<file path="src/rtl/add_acc_pkg.sv">
`default_nettype none
// ============================================================================
// Module   : add_acc_pkg
// Purpose  : Shared definitions for the add/accumulate datapath controller:
//            default operand width and the controller state enumeration.
// Ports    : none (package)
// Revision : 1.0 - initial release
// ============================================================================
package add_acc_pkg;

    // Default operand / accumulator width in bits.
    localparam int DEFAULT_WIDTH = 16;

    // Controller states. Encodings are fixed so that the top level can
    // mirror them as plain 2-bit constants.
    typedef enum logic [1:0] {
        IDLE = 2'd0,
        ADD  = 2'd1,
        DONE = 2'd2
    } acc_state_e;

endpackage : add_acc_pkg
`default_nettype wire

</file>
<file path="src/rtl/add_accumulator_if.sv">
`default_nettype none
// ============================================================================
// Module   : add_accumulator_if
// Purpose  : Bundles the control inputs, the external-adder operand/result
//            bus and the status outputs of add_accumulator.
// Signals  : run, cleara_loadb, sw      - control / operand from environment
//            add_a, add_b, add_cin      - operands towards external adder
//            add_s, add_cout            - result from external adder
//            acc, carry, ovf, busy, done- status towards environment
// Modports : master - environment side (drives controls and adder result)
//            slave  - accumulator side (add_accumulator)
// Revision : 1.0 - initial release
// ============================================================================
interface add_accumulator_if
    import add_acc_pkg::*;
#(
    parameter int WIDTH = DEFAULT_WIDTH
);
    logic             run;
    logic             cleara_loadb;
    logic [WIDTH-1:0] sw;
    logic [WIDTH-1:0] add_a;
    logic [WIDTH-1:0] add_b;
    logic             add_cin;
    logic [WIDTH-1:0] add_s;
    logic             add_cout;
    logic [WIDTH-1:0] acc;
    logic             carry;
    logic             ovf;
    logic             busy;
    logic             done;

    modport master (
        output run, cleara_loadb, sw, add_s, add_cout,
        input  add_a, add_b, add_cin, acc, carry, ovf, busy, done
    );

    modport slave (
        input  run, cleara_loadb, sw, add_s, add_cout,
        output add_a, add_b, add_cin, acc, carry, ovf, busy, done
    );

endinterface : add_accumulator_if
`default_nettype wire

</file>
<file path="src/rtl/add_accumulator_rise_detect.sv">
`default_nettype none
// ============================================================================
// Module   : rise_detect
// Purpose  : Single-cycle rising-edge detector for a synchronous level.
//            The previous-value register resets to 1 so that a level that is
//            already high when reset releases does not register as an edge.
// Ports    : clk     - clock
//            rst     - synchronous active-high reset
//            i_level - synchronous level input
//            o_rise  - high in the cycle where i_level=1 and was 0 last cycle
// Revision : 1.0 - initial release
// ============================================================================
module rise_detect (
    input  wire logic clk,
    input  wire logic rst,
    input  wire logic i_level,
    output logic      o_rise
);

    logic r_prev;

    always_ff @(posedge clk) begin
        if (rst) begin
            r_prev <= 1'b1;
        end else begin
            r_prev <= i_level;
        end
    end

    assign o_rise = i_level & ~r_prev;

endmodule : rise_detect
`default_nettype wire

</file>
<file path="src/rtl/add_accumulator.sv">
`default_nettype none
// ============================================================================
// Module   : add_accumulator
// Purpose  : Accumulator controller around an external combinational adder.
//            A rising edge of run adds the B register to the accumulator
//            (IDLE -> ADD -> DONE -> IDLE); cleara_loadb in IDLE clears the
//            accumulator and loads B from sw.
// Ports    : clk  - clock, all state on rising edge
//            rst  - synchronous active-high reset
//            bus  - add_accumulator_if.slave (controls, adder bus, status)
// Config   : ADD_ACC_OVF_EN - when defined, ovf captures signed overflow of
//            each add; otherwise ovf is tied low.
// Revision : 1.0 - initial release
// ============================================================================
module add_accumulator
    import add_acc_pkg::*;
#(
    parameter int WIDTH = DEFAULT_WIDTH
)(
    input  wire logic          clk,
    input  wire logic          rst,
    add_accumulator_if.slave   bus
);

    localparam logic [1:0] ST_IDLE = IDLE;
    localparam logic [1:0] ST_ADD  = ADD;
    localparam logic [1:0] ST_DONE = DONE;

    logic [1:0]       r_state;
    logic [WIDTH-1:0] r_acc;
    logic [WIDTH-1:0] r_b;
    logic             r_carry;
    logic             w_run_rise;
    logic             w_clear;

    rise_detect u_rise_detect (
        .clk     (clk),
        .rst     (rst),
        .i_level (bus.run),
        .o_rise  (w_run_rise)
    );

    // Clear/load only acts in IDLE; it also takes priority over a run edge.
    assign w_clear = (r_state == ST_IDLE) && bus.cleara_loadb;

    always_ff @(posedge clk) begin
        if (rst) begin
            r_state <= ST_IDLE;
            r_acc   <= '0;
            r_b     <= '0;
            r_carry <= 1'b0;
        end else begin
            case (r_state)
                ST_IDLE: begin
                    if (bus.cleara_loadb) begin
                        r_acc   <= '0;
                        r_b     <= bus.sw;
                        r_carry <= 1'b0;
                    end else if (w_run_rise) begin
                        r_state <= ST_ADD;
                    end
                end
                ST_ADD: begin
                    r_acc   <= bus.add_s;
                    r_carry <= bus.add_cout;
                    r_state <= ST_DONE;
                end
                ST_DONE: begin
                    r_state <= ST_IDLE;
                end
                default: begin
                    r_state <= ST_IDLE;
                end
            endcase
        end
    end

`ifdef ADD_ACC_OVF_EN
    logic r_ovf;
    logic w_ovf_term;

    // Signed overflow: operands share a sign but the sum's sign differs.
    assign w_ovf_term = (r_acc[WIDTH-1] == r_b[WIDTH-1]) &&
                        (bus.add_s[WIDTH-1] != r_acc[WIDTH-1]);

    always_ff @(posedge clk) begin
        if (rst) begin
            r_ovf <= 1'b0;
        end else if (w_clear) begin
            r_ovf <= 1'b0;
        end else if (r_state == ST_ADD) begin
            r_ovf <= w_ovf_term;
        end
    end

    assign bus.ovf = r_ovf;
`else
    assign bus.ovf = 1'b0;
`endif

    assign bus.add_a   = r_acc;
    assign bus.add_b   = r_b;
    assign bus.add_cin = 1'b0;
    assign bus.acc     = r_acc;
    assign bus.carry   = r_carry;
    assign bus.busy    = (r_state != ST_IDLE);
    assign bus.done    = (r_state == ST_DONE);

endmodule : add_accumulator
`default_nettype wire

</file>
<file path="src/flat_wrapper.sv">
// flat-port wrapper written by rule: the top's interface ports become plain ports
module add_accumulator_flat import add_acc_pkg::*;
#(
    parameter int WIDTH = DEFAULT_WIDTH
)
  (clk, rst, bus_run, bus_cleara_loadb, bus_sw, bus_add_s, bus_add_cout, bus_add_a, bus_add_b, bus_add_cin, bus_acc, bus_carry, bus_ovf, bus_busy, bus_done);
  add_accumulator_if #(.WIDTH(WIDTH)) bus_i ();
  input  wire logic clk;
  input  wire logic rst;
  input wire logic [$bits(bus_i.run)-1:0] bus_run;
  input wire logic [$bits(bus_i.cleara_loadb)-1:0] bus_cleara_loadb;
  input wire logic [$bits(bus_i.sw)-1:0] bus_sw;
  input wire logic [$bits(bus_i.add_s)-1:0] bus_add_s;
  input wire logic [$bits(bus_i.add_cout)-1:0] bus_add_cout;
  output wire logic [$bits(bus_i.add_a)-1:0] bus_add_a;
  output wire logic [$bits(bus_i.add_b)-1:0] bus_add_b;
  output wire logic [$bits(bus_i.add_cin)-1:0] bus_add_cin;
  output wire logic [$bits(bus_i.acc)-1:0] bus_acc;
  output wire logic [$bits(bus_i.carry)-1:0] bus_carry;
  output wire logic [$bits(bus_i.ovf)-1:0] bus_ovf;
  output wire logic [$bits(bus_i.busy)-1:0] bus_busy;
  output wire logic [$bits(bus_i.done)-1:0] bus_done;
  assign bus_i.run = bus_run;
  assign bus_i.cleara_loadb = bus_cleara_loadb;
  assign bus_i.sw = bus_sw;
  assign bus_i.add_s = bus_add_s;
  assign bus_i.add_cout = bus_add_cout;
  assign bus_add_a = bus_i.add_a;
  assign bus_add_b = bus_i.add_b;
  assign bus_add_cin = bus_i.add_cin;
  assign bus_acc = bus_i.acc;
  assign bus_carry = bus_i.carry;
  assign bus_ovf = bus_i.ovf;
  assign bus_busy = bus_i.busy;
  assign bus_done = bus_i.done;
  add_accumulator #(.WIDTH(WIDTH)) u_core (.clk(clk), .rst(rst), .bus(bus_i));
endmodule
</file>
<file path="config.mk">
export PLATFORM = ihp-sg13g2
export DESIGN_NAME = add_accumulator_flat
export DESIGN_NICKNAME = d
export VERILOG_FILES = /design/src/rtl/add_acc_pkg.sv /design/src/rtl/add_accumulator_if.sv /design/src/rtl/add_accumulator_rise_detect.sv /design/src/rtl/add_accumulator.sv /design/src/flat_wrapper.sv
export SDC_FILE = /design/constraint.sdc
export NUM_CORES = 1
export LEC_CHECK = 0
export ABC_CLOCK_PERIOD_IN_PS = 1100
export BUFFER_PORTS_ARGS = -buffer_cell sg13g2_buf_2
export CORE_MARGIN = 35
export CORE_UTILIZATION = 48
export CTS_BUF_LIST = sg13g2_buf_8
export CTS_CLUSTER_SIZE = 8
export DETAILED_ROUTE_END_ITERATION = 12
export PLACE_DENSITY_LB_ADDON = 0.3
export SLEW_MARGIN = 30
export SYNTH_ARGS = -nofsm -noshare
export SYNTH_HDL_FRONTEND = slang
export SYNTH_SLANG_ARGS = --single-unit
</file>
<file path="constraint.sdc">
create_clock -name clk -period 1.1 [get_ports clk]
set_input_delay 0.11 -clock clk [delete_from_list [all_inputs] [get_ports clk]]
set_output_delay 0.11 -clock clk [all_outputs]
set_load 0.01 [all_outputs]
</file>
==> Yosys cells after proc, flatten, opt, wreduce, memory -nomap -nowiden <==
Index checks and enable logic that the tools add are counted.
{ "totals": {"inputBits": 37, "reg_bits": 36, "out_inout_bits": 53, "wordCells": 25} }
{ "op_classes": {"n_bitwise": 2, "mux": 7, "eq_ne": 5, "reduce_logical": 6} }
{ "op_table": {"columns": ["cell", "count"], "rows": [
  ["case mux 16 bit (2 select lines)", 1],
  ["two-way mux 16 bit", 1],
  ["!= test 2 bit, second input constant", 3],
  ["AND reduction 2 bit", 3],
  ["two-way mux 2 bit", 2],
  ["case mux 2 bit (2 select lines)", 1],
  ["nonzero test 2 bit", 2],
  ["equality test 2 x 1 -> 1 bit, second input constant", 1],
  ["equality test 2 bit, second input constant", 1],
  ["logical NOT 2 bit", 1],
  ["case mux 1 bit (2 select lines)", 1],
  ["AND 1 bit", 1],
  ["two-way mux 1 bit", 1],
  ["inverter 1 bit", 1]
]} }

==> Longest topological paths before layout <==
Gate-level depths: netlist of run 1.
{ "depth": {"ltp_word": 5, "ltp_mapped": 6, "depth_no_buf": 4} }

==> Modules after synthesis <==
A second synthesis of run 1 with hierarchy kept.
{ "unflattened": {"hier_cells": 181, "hier_area_um2": 3084.5} }
{ "modules_own_cells": {"columns": ["module", "seq_area_each_um2", "area_each_um2", "n_inst", "cells_per_inst"], "rows": [
  ["add_accumulator", 1714.6, 3010.1, 1, 177],
  ["rise_detect", 49.0, 74.4, 1, 4]
]} }

==> Worst setup path after synthesis of run 1 <==
Ideal clock, no wire load.
{ "synth_path": {"kind": "reg2reg", "start": "register u_core.r_state[0]", "end": "register u_core.r_b[10], in the netlist u_core.bus.add_b[10]", "n_path_buf": 1, "arrival_time_ns": 0.664, "setup_ns": 0.126, "synth_period_minus_slack_ns": 0.790, "stages_incl_launch_ff": 6, "path_slack_ns": 0.310, "required_ns": 0.974, "path_cell_list": "dfrbpq_1 > nor2_2 > inv_4 > buf_8 > o21ai_1 > a21oi_1"} }
{ "synth_between": {"elab_chain_len": 2} }
{ "synth_lines": {"columns": ["element", "line_no", "source"], "rows": [
  ["start: declaration", "add_accumulator.sv:29", "logic [1:0] r_state;"],
  ["start signal: assignment", "add_accumulator.sv:48", "r_state <= ST_IDLE;"],
  ["start signal: assignment", "add_accumulator.sv:60", "r_state <= ST_ADD;"],
  ["start signal: assignment", "add_accumulator.sv:66", "r_state <= ST_DONE;"],
  ["logical NOT 2 bit", null, null],
  ["AND reduction 2 bit (no source line)", null, null],
  ["end signal: assignment", "add_accumulator.sv:57", "r_b <= bus.sw;"],
  ["end: declaration", "add_accumulator.sv:31", "logic [WIDTH-1:0] r_b;"]
]} }
Every way passes these cells.
A chain may end at the register's enable or synchronous reset.

==> Final worst setup path of run 1 <==
{ "layout_path": {"start": "register u_core.r_state[1]", "end": "output port bus_done"} }
{ "layout_between": {"elab_chain_len": 1} }
{ "layout_lines": {"columns": ["element", "line_no", "source"], "rows": [
  ["equality test 2 bit", "add_accumulator.sv:107", "assign bus.done = (r_state == ST_DONE);"],
  ["end: declaration", "flat_wrapper.sv:22", "output wire logic [$bits(bus_i.done)-1:0] bus_done;"]
]} }
Every way passes these cells.

==> qor.yml, run 1 <==
outcome:
  status: "completed"
clock_network:
  post_cts_resized: 0
  clk_latency_ns: 0.17
  root_buffer: "buf_8"
  cts_made_buffers: 9
  clockBufferDepth: 2
  postCtsSetupBuffers: 0
  cts_tree: "done"
  cts.clk_slew.worst_paths_ns: 0.03
  h-tree-depth: 3
  cts.sink_count: 36
  cts_hold_buf: 0
synthesis:
  yosysTopAreaCellShare: 0.572
  syn-mean-instance-area_um2: 17.2
  ys_seq_area_frac: 0.572
  ys_seq_elements: 36
  synth_cell_types: 18
  ys.flop_type: "dfrbpq_1"
  yosysWarnings: 1
  synthCells: 179
  yosysTopAreaCell: "dfrbpq_1"
  synthTopCellsByArea: "dfrbpq_1 (57%), a21oi_1 (9.7%), o21ai_1 (9.7%)"
  synthesis.area_um2: 3080
worst_setup_path:
  crit_path_start_kind: "register"
  critPathKind: "register to output port"
  worst-path-max-fanout: 7
  endpoint_kind: "output port"
  required_ns: 0.99
  worstPathArrival_ns: 0.91
flow_run:
  maxCapViolCount: 0
worst_hold_path:
  hold_path.class: "input pin to register"
floorplan:
  ios: 90
  start_util: 0.512
  rows: 20
  die_area_um2: 22500
  die_w_um: 150
  coreArea_um2: 6020
  die_y_um: 150
  tap-cell-count: 0
detailed_routing:
  via_count: 1498
  route.detailed.drc: 0
  vias_per_cell: 4.93
  ant_nets: 0
  wl_metal3_um: 3570
  finalWirelength_um: 8400
  wl_metal2_um: 4790
  drtPass1Iterations: 4
  wire_per_inst_um: 27.6
  first_iter_violations: 83
  wl_metal4_um: 38
placed_design:
  dp_hpwl_um: 7140
  place.gp.congestion: 0.546
  portBuffers: 87
  dpl-instance-area_um2: 3960
global_route:
  grt_pass1_wl_um: 11600
  grt_antenna_before_repair: 0
  grt_overflow: 0
  first_global_vias: 1515
  grt_start_max_net_pins: 9
  grt_util_all_layers: 0.0490
sta:
  worst_pin_slew_ns: 0.174
  finalCritPeriodShare: 0.929
  relSlewSlack: 0.931
  hold_viol: 0
  hold_ws_ns: 0.118
  fin_crit_ns: 1.02
  setup_tns_ns: 0
  setup_viol: 0
  finClkSkew_ns: 0.00217
  slew_viol_final: 0
  drv_fanout: 0
  max_freq_mhz: 979
  rsz0062_at_grt: "false"
finish:
  stdcell_area_um2: 4190
  synthToLayoutAreaGrowth_pct: 36.1
  drive_gt1_frac: 0.342
  nets: 339
  n_antenna_cell: 0
pwr:
  ir_drop_uv: 8280
  power_leakage_nw: 137
  power_density_nw_per_um2: 709
report_power, final:
group / internal [W] / total [W] / switching, W
clock: 0.000610 / 0.000962 / 0.000352
sequential: 0.00182 / 0.00183 / 0.0000135
combinational: 0.0000784 / 0.000182 / 0.000104
total: 0.00251 / 0.00298 / 0.000469
per-layer routing:
layer	share of wire	track usage	vias up
Metal5	0.00048	0	-
Metal4	0.0045	0	2
Metal3	0.43	0.0731	8
Metal2	0.57	0.129	651
Metal1	-	-	837
flip-flops by register name (all words and copies together) (netlist names):
signal                       flops
u_core.bus.acc                  16
u_core.bus.add_b                16
u_core.r_state                   2
u_core.bus.carry                 1
u_core.u_rise_detect.r_prev      1
cell families after synthesis:
kind of cell / synth area share
AOI/OAI and AO/OA: 0.194
DFF: 0.572
buffers and inverters: 0.113
and+or+nand+nor: 0.116
other: 0.00471
path summary, 6_finish.rpt:
path | end | startpoint | depth (start not counted) | slack (ns)
worst max register to register | u_core.bus.acc[4] | u_core.r_state[1] | 4 | 0.19
worst min-delay path | u_core.bus.add_b[6] | bus_sw[6] | 3 | 0.12
worst max-delay path | bus_done | u_core.r_state[1] | 4 | 0.08
worst min register to register | u_core.r_state[0] | u_core.u_rise_detect.r_prev | 1 | 0.25
placed cells by master, fill, tap and decap left out, drive strengths merged:
master  netlist  layout
nand2        17      17
dfrbpq       36      36
or2           1       1
tiehi         1      36
buf          32     117
tielo         1       2
a21oi        33      33
nor2          2       2
nand3        16      16
nand2b        1       1
inv           2       6
o21ai        33      33
nor2b         3       3
nor4          1       1
critical path, stage by stage, from the launching register on:
cell	delay (ns)
dfrbpq_1	0.21
buf_1	0.16
buf_1	0.14
nor2b_1	0.12
buf_2	0.11
area by class of cell:
| type | count | area [um2] |
|---|---|---|
| fill | 317 | 1830 |
| clock inverter | 4 | 21.8 |
| tie | 38 | 276 |
| multi-input combinational | 107 | 956 |
| clock buffer | 9 | 212 |
| sequential | 36 | 1760 |
| timing repair buffer | 108 | 947 |
| inverter | 2 | 18.1 |
cell usage after synthesis (2+ instances only):
master    number
a21oi_1       33
buf_1         24
buf_4          2
buf_8          5
dfrbpq_1      36
nand2_1       17
nand3_1       16
nor2_2         2
nor2b_1        3
o21ai_1       33
metrics by stage:
stage               worst slack [ns]  utilization  instances  power (W)
floorplan                      0.310            -        215    0.00194
global placement               0.239        0.658        291    0.00202
global route                  0.0198        0.696        304    0.00307
CTS                           0.0767        0.696        304    0.00300
finish                        0.0781        0.696        304    0.00298
detailed placement             0.198        0.658        291    0.00203
Note: power is estimated with default switching activity, not from simulation.
==> run 2: changes to the inputs <==
--- a/config.mk
+++ b/config.mk
@@ -7,7 +7,6 @@
 export LEC_CHECK = 0
 export ABC_CLOCK_PERIOD_IN_PS = 1100
 export BUFFER_PORTS_ARGS = -buffer_cell sg13g2_buf_2
-export CORE_MARGIN = 35
 export CORE_UTILIZATION = 48
 export CTS_BUF_LIST = sg13g2_buf_8
 export CTS_CLUSTER_SIZE = 8
==> run 2 against run 1 <==
Combinational power hardly changed; utilization is 0.27 points lower; register-to-register slack worse by 0.07 ns; non-clock buffer count is 2 lower; wire length is 17% lower; via count hardly changed; fmax is 4.3% higher; final cell count is 0.66% lower; worst hold slack worse by 0.013 ns; critical path depth is 1 higher; first-iteration DRC count is 45% lower.
==> qor.yml, run 2 (synthesized netlist as in run 1, its figures left out) <==
pwr:
  swShare: 0.156
  power_density_nw_per_um2: 711
  ir_drop_uv: 8000
  internal-power_w: 0.00251
  switchingPower_w: 0.000465
  combPwrFrac: 0.060
  power_leakage_nw: 140
  clockPowerShare: 0.323
  seq_power_share: 0.617
global_route:
  grt_start_max_net_pins: 9
  grt_pass1_wl_um: 10100
  grt_overflow: 0
  first_global_vias: 1575
  grt_antenna_before_repair: 0
  grt_util_all_layers: 0.0721
finish:
  final_common_cell: "buf_2"
  synthToLayoutAreaGrowth_pct: 35.6
  fin_util: 0.694
  layout_common_cells: "buf_2 (89), dfrbpq_1 (36), tiehi (36)"
  n_antenna_cell: 0
  drive_gt1_frac: 0.341
  nets: 337
sta:
  finalCritPeriodShare: 0.891
  relSlewSlack: 0.926
  max_freq_mhz: 1020
  setup_ws_ns: 0.120
  hold_ws_ns: 0.105
  fin_crit_ns: 0.980
  drv_fanout: 0
  slew_viol_final: 0
  finClkSkew_ns: 0.00277
  setup_tns_ns: 0
  rsz0062_at_grt: "false"
  setup_viol: 0
  worst_pin_slew_ns: 0.186
  hold_viol: 0
worst_setup_path:
  critPathKind: "register to register"
  endpoint_kind: "register"
  worstPathArrival_ns: 1.03
  reg2reg_slack_ns: 0.12
  rr_worst_depth: 5
  required_ns: 1.15
  worst-path-max-fanout: 8
  startpoint: "u_core.r_state[1]"
  crit_path_start_kind: "register"
  reg2reg_from: "u_core.r_state[1]"
clock_network:
  cts.clk_slew.worst_paths_ns: 0.03
  root_buffer: "buf_8"
  cts.sink_count: 36
  cts_made_buffers: 9
  clockBufferDepth: 2
  post_cts_resized: 0
  clk_latency_ns: 0.17
  cts_tree: "done"
  postCtsSetupBuffers: 0
  h-tree-depth: 3
  cts_hold_buf: 0
floorplan:
  die_w_um: 115
  die_y_um: 115
  tap-cell-count: 0
  rows: 20
  die_area_um2: 13300
  start_util: 0.512
  ios: 90
  coreArea_um2: 6020
outcome:
  status: "completed"
detailed_routing:
  drtPass1Iterations: 4
  vias_per_cell: 4.96
  wl_metal2_um: 3990
  via_count: 1497
  wl_metal3_um: 2900
  ant_nets: 0
  first_iter_violations: 46
  wl_metal4_um: 89
  finalWirelength_um: 6970
  route.detailed.drc: 0
  wire_per_inst_um: 23.1
placed_design:
  place_ws_ns: 0.137
  portBuffers: 87
  dp_hpwl_um: 5750
  place.gp.congestion: 0.489
worst_hold_path:
  hold_start: "rst"
  min_path_cells: 2
  hold_path.class: "input pin to register"
flow_run:
  maxCapViolCount: 0
## run 2: path summary, 6_finish.rpt
| path | endpoint |
|---|---|
| hold / removal | u_core.bus.acc[15] |
| setup / recovery | u_core.bus.add_b[15] |
| setup reg to reg | u_core.bus.add_b[15] |
| hold reg to reg | u_core.r_state[0] |
## run 2: layer usage
metal / part of all wire / up-vias / global-route usage
Metal5: 0 / - / 0
Metal4: 0.013 / 0 / 0
Metal3: 0.42 / 14 / 0.104
Metal2: 0.57 / 650 / 0.195
Metal1: - / 833 / -
## run 2: cell type report
| type | count | area, um2 |
|---|---|---|
| inverter | 2 | 18.1 |
| timing repair buffer | 106 | 931 |
| fill | 301 | 1850 |
| multi-input combinational | 107 | 956 |
| clock buffer | 9 | 212 |
| clock inverter | 4 | 21.8 |
| sequential | 36 | 1760 |
| tie | 38 | 276 |
## run 2: power groups by stage
stage	clock network (W)	logic (W)	registers, W
after floorplan	0	0.0000882	0.00185
after global placement	0	0.000176	0.00185
after detailed placement	0	0.000178	0.00185
after CTS	0.000978	0.000179	0.00183
after global routing	0.00103	0.000199	0.00183
final	0.000960	0.000179	0.00183
## run 2: critical path: stages, from the launching register on
cell	delay, ns
dfrbpq_1	0.22
nor2_2	0.19
inv_4	0.09
buf_1	0.15
o21ai_1	0.13
a21oi_1	0.08
## run 2: stage by stage
step                power, W  cell area [um2]  cells
floorplan            0.00194             3340    215
global placement     0.00202             3940    289
detailed placement   0.00202             3940    289
CTS                  0.00299             4180    302
global route         0.00306             4180    302
finish               0.00297             4180    302
